`config.mk`:
```
export PLATFORM = ihp-sg13g2
export DESIGN_NAME = mdu_issue_slot_sched
export DESIGN_NICKNAME = d
export VERILOG_FILES = /design/src/rtl/mdu_issue_slot_sched.sv
export SDC_FILE = /design/constraint.sdc
export NUM_CORES = 1
export LEC_CHECK = 0
export BUFFER_PORTS_ARGS = -buffer_cell sg13g2_buf_1
export CAP_MARGIN = 30
export CORE_UTILIZATION = 46
export CTS_CLUSTER_SIZE = 6
export DETAILED_ROUTE_END_ITERATION = 7
export GPL_TIMING_DRIVEN = 0
export PLACE_DENSITY = 0.78
export SYNTH_ARGS = -nofsm -noshare
export SYNTH_HDL_FRONTEND = slang
export SYNTH_SLANG_ARGS = --single-unit
```
`constraint.sdc`:
```
create_clock -name clk -period 1 [get_ports clk]
set_input_delay 0.05 -clock clk [delete_from_list [all_inputs] [get_ports clk]]
set_output_delay 0.05 -clock clk [all_outputs]
set_load 0.005 [all_outputs]
```
`src/rtl/mdu_issue_slot_sched.sv`:
```
// MDU issue slot: per-unit occupancy timelines plus a shared HI/LO writeback timeline
// gate acceptance of the issue-queue head and register the bundle toward PRF read.
module mdu_issue_slot_sched #(
  parameter int TL_W    = 32,
  parameter int UOP_W   = 64,
  parameter int PRF_AW  = 6,
  parameter int MUL_OCC = 1,
  parameter int MUL_LAT = 3,
  parameter int DIV_OCC = 16,
  parameter int DIV_LAT = 17,
  parameter int OTH_LAT = 1,
  parameter int CNT_W   = 16
) (
  input  logic              clk,
  input  logic              rst,
  input  logic              flush,
  input  logic              pause,
  input  logic              prim_pause,
  input  logic              issue_valid,
  input  logic [1:0]        issue_class,
  input  logic [UOP_W-1:0]  issue_hi,
  input  logic [UOP_W-1:0]  issue_lo,
  input  logic [PRF_AW-1:0] op0_paddr,
  input  logic [PRF_AW-1:0] op1_paddr,
  output logic              issue_accept,
  output logic              rf_valid,
  output logic [UOP_W-1:0]  rf_hi,
  output logic [UOP_W-1:0]  rf_lo,
  output logic [PRF_AW-1:0] prf_rs0,
  output logic [PRF_AW-1:0] prf_rs1,
  output logic              mul_busy,
  output logic              div_busy,
  output logic [CNT_W-1:0]  stall_cnt
);

  if (MUL_OCC < 1 || MUL_OCC > TL_W || DIV_OCC < 1 || DIV_OCC > TL_W ||
      MUL_LAT < 1 || MUL_LAT > TL_W - 1 || DIV_LAT < 1 || DIV_LAT > TL_W - 1 ||
      OTH_LAT < 1 || OTH_LAT > TL_W - 1) begin : gBadParams
    $error("mdu_issue_slot_sched: occupancy/latency parameter out of range");
  end

  localparam logic [TL_W-1:0] ONE      = TL_W'(1);
  localparam logic [TL_W-1:0] MUL_MASK = (ONE << MUL_OCC) - ONE;
  localparam logic [TL_W-1:0] DIV_MASK = (ONE << DIV_OCC) - ONE;
  // Check bit lat is tested before the shift; set bit lat-1 lands after the shift.
  localparam logic [TL_W-1:0] MUL_CHK  = ONE << MUL_LAT;
  localparam logic [TL_W-1:0] DIV_CHK  = ONE << DIV_LAT;
  localparam logic [TL_W-1:0] OTH_CHK  = ONE << OTH_LAT;
  localparam logic [TL_W-1:0] MUL_SET  = ONE << (MUL_LAT - 1);
  localparam logic [TL_W-1:0] DIV_SET  = ONE << (DIV_LAT - 1);
  localparam logic [TL_W-1:0] OTH_SET  = ONE << (OTH_LAT - 1);

  logic [TL_W-1:0] mulTl, divTl, wbTl;
  logic [TL_W-1:0] wbChk, wbSet;
  logic            hold, unitFree, isMul, isDiv;

  always_comb begin
    hold     = pause | prim_pause;
    wbChk    = '0;
    wbSet    = '0;
    unitFree = 1'b0;
    isMul    = 1'b0;
    isDiv    = 1'b0;
    case (issue_class)
      2'b00: begin
        wbChk    = OTH_CHK;
        wbSet    = OTH_SET;
        unitFree = 1'b1;
      end
      2'b01: begin
        wbChk    = MUL_CHK;
        wbSet    = MUL_SET;
        unitFree = ~mulTl[0];
        isMul    = 1'b1;
      end
      2'b10: begin
        wbChk    = DIV_CHK;
        wbSet    = DIV_SET;
        unitFree = ~divTl[0];
        isDiv    = 1'b1;
      end
      default: unitFree = 1'b0;
    endcase
    issue_accept = issue_valid & ~rst & ~hold & ~flush & unitFree & ((wbTl & wbChk) == '0);
  end

  always_ff @(posedge clk) begin
    if (rst) begin
      mulTl     <= '0;
      divTl     <= '0;
      wbTl      <= '0;
      rf_valid  <= 1'b0;
      rf_hi     <= '0;
      rf_lo     <= '0;
      prf_rs0   <= '0;
      prf_rs1   <= '0;
      stall_cnt <= '0;
    end else if (flush) begin
      mulTl    <= '0;
      divTl    <= '0;
      wbTl     <= '0;
      rf_valid <= 1'b0;
      rf_hi    <= '0;
      rf_lo    <= '0;
      prf_rs0  <= '0;
      prf_rs1  <= '0;
    end else if (!hold) begin
      mulTl    <= (mulTl >> 1) | ((issue_accept & isMul) ? MUL_MASK : '0);
      divTl    <= (divTl >> 1) | ((issue_accept & isDiv) ? DIV_MASK : '0);
      wbTl     <= (wbTl >> 1) | (issue_accept ? wbSet : '0);
      rf_valid <= issue_accept;
      if (issue_accept) begin
        rf_hi   <= issue_hi;
        rf_lo   <= issue_lo;
        prf_rs0 <= op0_paddr;
        prf_rs1 <= op1_paddr;
      end
      if (issue_valid && !issue_accept && stall_cnt != '1)
        stall_cnt <= stall_cnt + CNT_W'(1);
    end
  end

  assign mul_busy = mulTl[0];
  assign div_busy = divTl[0];

endmodule

```
==> flow_metrics.tcl, run 1 <==
set metrics [dict create \
    status "finished with violations" \
    violations "fanout limit, setup timing" \
    start_kind "flop" \
    pin_count 308 \
    synth_cell_types 32 \
    numCtsBuffers 49 \
    h-tree-depth 5 \
    drc 0 \
    intPower_mw 15.6 \
    drtIter0Drc 777 \
    cellPowerDensity_nw_per_um2 721 \
    worst_slack_ns -0.344 \
    final-setup-viol-count 173 \
    grt_pass1_wl_mm 70.5 \
    grtUsageTotal 0.131 \
    path_delay_family "buffers and inverters" \
    finalWirelength_mm 53.9 \
    row_count 47 \
    dpl.hpwl_mm 29.7 \
    cap_violations 0 \
    antenna_found_initial 0 \
    syn_inst 868 \
    r2r_cells 11 \
    hold_path_class "primary input to flop" \
    avgViaCountPerCell 5.83 \
    cp.depth 11 \
    port_buffers 306 \
    cts.clk_slew.worst_paths_ns 0.04 \
    cts_tree "built" \
    ys_ff_latch 189 \
    path_cells "a21o_1 > a21oi_2 > nand3_1 > buf_4 > inv_8 > buf_16 > buf_16 > buf_16 > buf_16 > nand2_2 > a21oi_2" \
    wl_per_cell_um 32.3 \
    clkPwrFrac 0.389 \
    layout_min_cycle_time_ns 1.34 \
    holdPathStages 3 \
    hold_viol_final 0 \
    crit_fanout 8 \
    regArea_um2 9280 \
    syn_avg_cell_area_um2 17.4 \
    ir_drop_uv 17900 \
    synth_area_leaders "dfrbpq_1 (61%), nand2_1 (15%), a21oi_1 (11%)" \
    core_um2 32100 \
    critical_path_buf_inv_count 6 \
    n_tap_cell 0 \
    drt-pass1-iter-count 4 \
    drive_gt1_frac 0.228 \
    synth_warnings 1 \
    cts-root-buf "buf_8" \
    drv_fanout 1 \
    p_seq_frac 0.551 \
    nNetsFinal 1816 \
    synth_top_cell_by_area "dfrbpq_1" \
    overflow 0 \
    critical_path.slowest_cell "dfrbpq_2" \
    clockBufferDepth 3 \
    critPathMaxStageDelay_ns 0.18 \
    diodes 0 \
    synth_top_area_share 0.614 \
    area_growth_syn_to_layout_pct 71.7 \
    total_power_mw 18.7 \
    power_switching_mw 3.06 \
    p_leak_nw 667 \
    grt_max_degree 17 \
    rsz0062_at_grt "true" \
    ys_seq_area_frac 0.614 \
    cts_num_sinks 189 \
    tightest_slew_ns 0.289 \
    antenna_left 0 \
    clock_skew_ns 0.00780 \
    multi_input_area_um2 6010 \
    gp_congestion 0.616 \
    slew_headroom 0.885 \
    critical_path_arrival_ns 1.58 \
    grt_pass1_vias 9178 \
    fin_crit_sh 1.34 \
    swShare 0.164 \
    critPathRequiredTime_ns 1.23 \
    layout_common_cells "buf_1 (393), nand2_1 (202), tiehi (189)" \
    p_comb_frac 0.060 \
    slew_viol_final 0 \
    num_vias 9726 \
    insertion_delay_ns 0.38 \
    fp.dieW_um 216 \
    cp-end-kind "flop" \
    start_util 0.471 \
    critPathKind "flop to flop" \
    fmax_mhz 744 \
    nFillCells 1021 \
    crit_path_frequent_cell "buf_16" \
    fin_tns_setup_ns -43.19 \
    die_area_um2 46700 \
    final_common_cell "buf_1" \
    fp.dieH_um 216 \
    netlist_area_um2 15100 \
]
==> layout make-up <==
cell class,instances,area share
clock inverter,3,0.000630
multi-input combinational,601,0.232
inverter,10,0.00259
clock buffer,49,0.0580
tie,189,0.0529
timing repair buffer,565,0.256
buffer,63,0.0400
sequential,189,0.358
==> cell families after synthesis <==
| logic type | share of synthesized area |
|---|---|
| buf+inv | 0.0525 |
| simple gates | 0.200 |
| flops | 0.614 |
| other cells | 0.000481 |
| compound gates | 0.125 |
| mux | 0.00601 |
| xor+xnor | 0.00192 |
==> layer usage <==
metal | GRT usage | up-vias | wire length (um)
Metal1 | - | 4436 | -
Metal2 | 0.351 | 4633 | 27600
Metal3 | 0.182 | 647 | 20400
Metal4 | 0.0129 | 10 | 5770
Metal5 | 0 | - | 102
==> flip-flops by register name, indices dropped and copies added (netlist names) <==
name,count
wbTl,16
prf_rs1,6
divTl,15
stall_cnt,16
mulTl,1
rf_hi,64
rf_valid,1
prf_rs0,6
rf_lo,64
==> synthesized netlist by cell type (all sizes together) <==
cell type and count:
xnor2 2, a21oi 180, tiehi 1, nor3 7
nand2b 14, o21ai 16, nor2 14, nand3b 1
or2 3, nand3 12, mux2 5, a21o 5
nor4 3, and4 2, inv 10, dfrbpq 189
nand4 6, a221oi 3, nand2 315, and2 6
and3 3, nor2b 4, buf 67
==> power by group through the flow <==
stage               clock (mW)  sequential, mW  combinational, mW
floorplan                    0            10.4              0.256
global placement             0            10.4              0.467
detailed placement           0            10.4              0.509
CTS                       7.19            10.3              0.920
global route              7.63            10.3               1.19
finish                    7.26            10.3               1.12
==> stage by stage <==
step	instance area, um2	utilization	hold WS, ns	cells	worst slack (ns)
floorplan	16500	-	0.153	1056	-0.121
finish	25900	0.808	0.0325	1669	-0.344
global route	25900	0.808	0.0249	1669	-0.397
detailed placement	19100	0.597	0.214	1421	-0.888
CTS	24100	0.751	0.00484	1641	-0.313
global placement	18700	0.583	0.214	1362	-0.282
==> worst paths after layout <==
check | slack (ns) | startpoint | endpoint
worst max-delay path | -0.34 | divTl[0] | rf_lo[32]
worst max register to register | -0.34 | divTl[0] | rf_lo[32]
worst min register to register | 0.29 | rf_hi[55] | rf_hi[55]
worst min-delay path | 0.03 | rst | divTl[14]
==> repair_timing <==
item,4_1_cts,5_1_grt
resized for setup,152,256
setup buffers,29,32
pin swaps,24,98
hold buffers,142,0
endpoints found under the setup margin,169,178
hold endpoints to repair,143,0
==> tightest hold or removal path, cell delays in order <==
cell	delay [ns]
buf_1	0.15
nor2_1	0.10
and2_1	0.07
Note: power is estimated with default switching activity, not from simulation.
==> inputs of run 2 (changes only) <==
--- a/config.mk
+++ b/config.mk
@@ -7,11 +7,13 @@
 export LEC_CHECK = 0
 export BUFFER_PORTS_ARGS = -buffer_cell sg13g2_buf_1
 export CAP_MARGIN = 30
-export CORE_UTILIZATION = 46
+export CELL_PAD_IN_SITES_DETAIL_PLACEMENT = 1
+export CELL_PAD_IN_SITES_GLOBAL_PLACEMENT = 1
+export CORE_UTILIZATION = 36
 export CTS_CLUSTER_SIZE = 6
 export DETAILED_ROUTE_END_ITERATION = 7
 export GPL_TIMING_DRIVEN = 0
-export PLACE_DENSITY = 0.78
+export PLACE_DENSITY_LB_ADDON = 0.1
 export SYNTH_ARGS = -nofsm -noshare
 export SYNTH_HDL_FRONTEND = slang
 export SYNTH_SLANG_ARGS = --single-unit
==> constraint.sdc (replaced) <==
create_clock -name clk -period 1 [get_ports clk]
set_input_delay 0 -clock clk [delete_from_list [all_inputs] [get_ports clk]]
set_output_delay 0 -clock clk [all_outputs]
set_load 0.005 [all_outputs]
==> run 2 against run 1 <==
The flow still finishes with violations (fanout limit, setup timing). First-iteration DRC count decreased by 49%. Global-route usage decreased by 2.1 points. Critical path depth unchanged. Utilization decreased by 17 points. Flip-flop and latch count unchanged. Via count decreased by 11%. Power decreased by 0.51%. Routed wire length decreased by 8.8%. Cell count increased by 0.84%. Register-to-register slack got worse by 0.03 ns. Sequential power about the same. Clock skew decreased by 0.0022 ns. Critical path type unchanged. Critical endpoint is now rf_lo[50].
==> flow_metrics.tcl, run 2 (synthesis results as in run 1) <==
set metrics [dict create \
    clockBufferDepth 3 \
    crit_fanout 8 \
    grt_max_degree 17 \
    crit_path_frequent_cell "buf_16" \
    start_kind "flop" \
    stdcell_area_um2 26100 \
    worstReg2RegStart "divTl[0]" \
    fp.dieW_um 240 \
    critical_path_arrival_ns 1.61 \
    fmax_mhz 726 \
    insertion_delay_ns 0.37 \
    critPathLaunch "divTl[0]" \
    drv_fanout 1 \
    cts.clk_slew.worst_paths_ns 0.03 \
    antenna_left 0 \
    tightest_slew_ns 0.278 \
    critPathRequiredTime_ns 1.23 \
    cap_violations 0 \
    r2r_cells 11 \
    fp.dieH_um 240 \
    r2r-end "rf_lo[50]" \
    worst_slack_ns -0.377 \
    largest_registers "rf_hi: 64 flops, rf_lo: 64 flops" \
    reg2reg_slack_ns -0.38 \
    status "finished with violations" \
    grt_pass1_vias 9500 \
    layout_min_cycle_time_ns 1.38 \
    path_delay_family "buffers and inverters" \
    ir_drop_uv 16300 \
    avgViaCountPerCell 5.15 \
    path_cells "a21o_1 > a21oi_2 > nand3_1 > buf_4 > inv_8 > buf_16 > buf_16 > buf_16 > buf_16 > nand2_1 > a21oi_1" \
    overflow 0 \
    cp.depth 11 \
    critical_path.slowest_cell "dfrbpq_2" \
    core_um2 41000 \
    antenna_found_initial 0 \
    rsz0062_at_grt "true" \
    grt_pass1_wl_mm 72.3 \
    h-tree-depth 5 \
    num_vias 8674 \
    start_util 0.368 \
    pin_count 308 \
    wl_per_cell_um 29.2 \
    nNetsFinal 1830 \
    drtIter0Drc 399 \
    grtUsageTotal 0.110 \
    row_count 53 \
    critPathMaxStageDelay_ns 0.18 \
    port_buffers 306 \
    diodes 0 \
    cts_tree "built" \
    drive_gt1_frac 0.218 \
    finalWirelength_mm 49.1 \
    cellPowerDensity_nw_per_um2 713 \
    hold_path_class "primary input to flop" \
    fin_tns_setup_ns -46.56 \
    total_power_mw 18.6 \
    violations "fanout limit, setup timing" \
    n_tap_cell 0 \
    hold_viol_final 0 \
    drt-pass1-iter-count 4 \
    place_area_um2 19100 \
    drc 0 \
    clock_skew_ns 0.00559 \
    area_growth_syn_to_layout_pct 72.7 \
    fin_crit_sh 1.38 \
    slew_viol_final 0 \
    final_common_cell "buf_1" \
    gp_congestion 0.584 \
    final-setup-viol-count 176 \
    critPathKind "flop to flop" \
    p_leak_nw 982 \
    cp-endpoint "rf_lo[50]" \
    cts-root-buf "buf_8" \
    numCtsBuffers 49 \
    cts_num_sinks 189 \
    dpl.hpwl_mm 32.0 \
    cp-end-kind "flop" \
    slew_headroom 0.889 \
    layout_common_cells "buf_1 (396), nand2_1 (218), tiehi (189)" \
    die_area_um2 57500 \
    critical_path_buf_inv_count 6 \
]
[run 2: report_power, final]
group          switching, mW  internal, mW  total [mW]
sequential            0.0130          10.3        10.3
clock                   2.42          4.76        7.18
combinational          0.512         0.590        1.10
total                   2.95          15.6        18.6
[run 2: cell type report]
type | count | area (um2)
Buffer | 63 | 1110
Clock buffer | 49 | 1500
Clock inverter | 3 | 16.3
Fill cell | 2590 | 14900
Inverter | 10 | 67.1
Multi-Input combinational cell | 601 | 5930
Sequential cell | 189 | 9280
Tie cell | 189 | 1370
Timing Repair Buffer | 579 | 6780
[run 2: worst min-delay path: stages]
cell and delay [ns]:
buf_1 0.07, nor2_2 0.04, buf_8 0.08, buf_1 0.09, nand2_1 0.05, a21oi_1 0.05
[run 2: repair_timing]
action                                  CTS  global route
pin swaps                                79            73
gates resized for setup                 267           135
hold endpoints to repair                146             0
cloned                                    0             0
setup buffers                            40            33
hold buffers                            146             0
endpoints found under the setup margin  171           176
[run 2: how the worst min path moves through the flow]
stage,cells past startpoint,from,slack [ns],end
6_report,6,prim_pause,0.04,wbTl[1]
5_1_grt,6,prim_pause,0.05,divTl[0]
4_1_cts,6,prim_pause,0.02,divTl[0]
3_5_place_dp,3,issue_lo[2],0.17,rf_lo[2]
3_3_place_gp,3,issue_lo[35],0.17,rf_lo[35]
2_1_floorplan,2,issue_hi[8],0.10,rf_hi[8]
[run 2: per-stage QoR]
step | util | instances | worst slack, ns | hold WS (ns)
final | 0.636 | 1683 | -0.377 | 0.0417
after global routing | 0.636 | 1683 | -0.446 | 0.0457
after CTS | 0.611 | 1657 | -0.335 | 0.0187
after detailed placement | 0.467 | 1421 | -0.958 | 0.171
after global placement | 0.457 | 1362 | -0.305 | 0.166
after floorplan | - | 1056 | -0.121 | 0.103
[run 2: layer usage]
| layer | global-route usage | up-vias | wire, um |
|---|---|---|---|
| Metal3 | 0.161 | 148 | 20100 |
| Metal4 | 0.00652 | 0 | 1400 |
| Metal5 | 0 | - | 0 |
| Metal2 | 0.285 | 4057 | 27600 |
| Metal1 | - | 4469 | - |
==> inputs of run 3 (changes only) <==
--- a/config.mk
+++ b/config.mk
@@ -9,7 +9,7 @@
 export CAP_MARGIN = 30
 export CELL_PAD_IN_SITES_DETAIL_PLACEMENT = 1
 export CELL_PAD_IN_SITES_GLOBAL_PLACEMENT = 1
-export CORE_UTILIZATION = 36
+export CORE_UTILIZATION = 35
 export CTS_CLUSTER_SIZE = 6
 export DETAILED_ROUTE_END_ITERATION = 7
 export GPL_TIMING_DRIVEN = 0
==> run 3 against run 2 <==
The flow still finishes with violations (fanout limit, setup timing). Design area is essentially flat. Clock-buffer cell count is the same. Hold slack lost 0.0019 ns. Power grew 0.32%. Highest routed layer unchanged. Sequential power is essentially flat. Combinational power is essentially flat. Non-clock buffer count shrank 10. Setup slack gained 0.039 ns. First-iteration DRC count shrank 0.25%. Global-route usage shrank 0.45 points. Fmax grew 2.9%. Die area grew 2.4%.
==> flow_metrics.tcl, run 3 (synthesis results as in run 1) <==
set metrics [dict create \
    drv_fanout 1 \
    metal2_length_mm 27.7 \
    grt_pass1_wl_mm 70.5 \
    ir_drop_uv 15100 \
    intPower_mw 15.6 \
    critPathMaxStageDelay_ns 0.19 \
    start_util 0.357 \
    core_um2 42300 \
    hold_viol_final 0 \
    tightest_slew_ns 0.272 \
    grtUsageTotal 0.105 \
    finalWirelength_mm 48.5 \
    r2r_cells 11 \
    path_cells "a21o_1 > a21oi_2 > nand3_1 > buf_4 > inv_8 > buf_16 > buf_16 > buf_16 > buf_16 > nand2_1 > a21oi_1" \
    holdPathStages 6 \
    row_count 54 \
    cellPowerDensity_nw_per_um2 715 \
    nNetsFinal 1820 \
    cts-root-buf "buf_8" \
    crit_fanout 8 \
    clockBufferDepth 3 \
    largest_registers "rf_hi: 64 flops, rf_lo: 64 flops" \
    n_tap_cell 0 \
    cp-end-kind "flop" \
    critPathKind "flop to flop" \
    final_common_cell "buf_1" \
    cts_num_sinks 189 \
    fp.dieH_um 243 \
    critical_path_arrival_ns 1.58 \
    swShare 0.161 \
    avgViaCountPerCell 5.14 \
    hold_path_class "primary input to flop" \
    worst_hold_slack_ns 0.0398 \
    antenna_left 0 \
    insertion_delay_ns 0.38 \
    fp.dieW_um 243 \
    slew_viol_final 0 \
    clkPwrFrac 0.388 \
    grt_pass1_vias 9298 \
    drtIter0Drc 398 \
    port_buffers 306 \
    fmax_mhz 747 \
    violations "fanout limit, setup timing" \
    die_area_um2 58900 \
    diodes 0 \
    slew_headroom 0.892 \
    num_vias 8593 \
    drc 0 \
    power_switching_mw 3.00 \
    critPathRequiredTime_ns 1.24 \
    worst_slack_ns -0.339 \
    wl_per_cell_um 29.0 \
    grt_max_degree 17 \
    drt-pass1-iter-count 4 \
    critical_path.slowest_cell "dfrbpq_2" \
    wl_metal4_um 916 \
    layout_common_cells "buf_1 (391), nand2_1 (205), tiehi (189)" \
    final-setup-viol-count 176 \
    start_kind "flop" \
    h-tree-depth 5 \
    fin_crit_sh 1.34 \
    pin_count 308 \
    total_power_mw 18.6 \
    wl_metal3_mm 19.9 \
    overflow 0 \
    status "finished with violations" \
    rsz0062_at_grt "true" \
    p_comb_frac 0.059 \
    antenna_found_initial 0 \
    p_leak_nw 1060 \
    drive_gt1_frac 0.233 \
    layout_min_cycle_time_ns 1.34 \
    p_seq_frac 0.552 \
    crit_path_frequent_cell "buf_16" \
    area_growth_syn_to_layout_pct 72.8 \
    gp_congestion 0.578 \
    cap_violations 0 \
    cts.clk_slew.worst_paths_ns 0.03 \
    dpl.hpwl_mm 31.8 \
    cts_tree "built" \
    numCtsBuffers 49 \
    clock_skew_ns 0.00464 \
]
[run 3: area by class of cell]
cell class | count | area [um2]
inverter | 10 | 67.1
multi-input combinational | 601 | 6050
timing repair buffer | 568 | 6680
clock buffer | 49 | 1500
tie | 189 | 1370
clock inverter | 3 | 16.3
fill | 2725 | 16200
sequential | 189 | 9280
buffer | 64 | 1110
[run 3: what timing repair did]
| action | 4_1_cts | 5_1_grt |
|---|---|---|
| gates cloned | 0 | 0 |
| setup endpoints to repair | 171 | 178 |
| setup buffers | 42 | 20 |
| pin swaps | 87 | 89 |
| endpoints found under the hold margin | 146 | 0 |
| resized for setup | 296 | 120 |
| hold buffers | 146 | 0 |
[run 3: power groups by stage]
stage	Clock [mW]	Sequential, mW	Combinational (mW)
finish	7.24	10.3	1.10
global route	7.67	10.3	1.19
CTS	7.33	10.3	1.01
detailed placement	0	10.4	0.527
global placement	0	10.4	0.488
floorplan	0	10.4	0.256
[run 3: path summary, 6_finish.rpt]
check / to / slack [ns] / start
hold reg to reg: rf_lo[63] / 0.29 / rf_lo[63]
hold / removal: wbTl[6] / 0.04 / prim_pause
setup reg to reg: rf_lo[31] / -0.34 / divTl[0]
setup / recovery: rf_lo[31] / -0.34 / divTl[0]
[run 3: metrics by stage]
| step | util | instances | worst slack (ns) | TNS [ns] | area (um2) |
|---|---|---|---|---|---|
| after floorplan | - | 1056 | -0.121 | -0.911 | 16500 |
| after global placement | 0.442 | 1362 | -0.325 | -46.67 | 18700 |
| after detailed placement | 0.452 | 1421 | -0.945 | -95.90 | 19100 |
| after CTS | 0.598 | 1659 | -0.304 | -39.35 | 25300 |
| after global routing | 0.616 | 1673 | -0.422 | -54.36 | 26100 |
| final | 0.616 | 1673 | -0.339 | -41.80 | 26100 |
[run 3: per-layer routing]
metal,global-route usage,vias up,share of wire
Metal5,0,-,0
Metal4,0.00185,0,0.019
Metal3,0.155,100,0.41
Metal2,0.277,4056,0.57
Metal1,-,4437,-
[run 3: worst max-delay path, delay by kind of cell (launching register included)]
family          cells  cell delay [ns]
compound gates      3             0.29
simple gates        2             0.22
flops               1             0.19
buf+inv             6             0.49
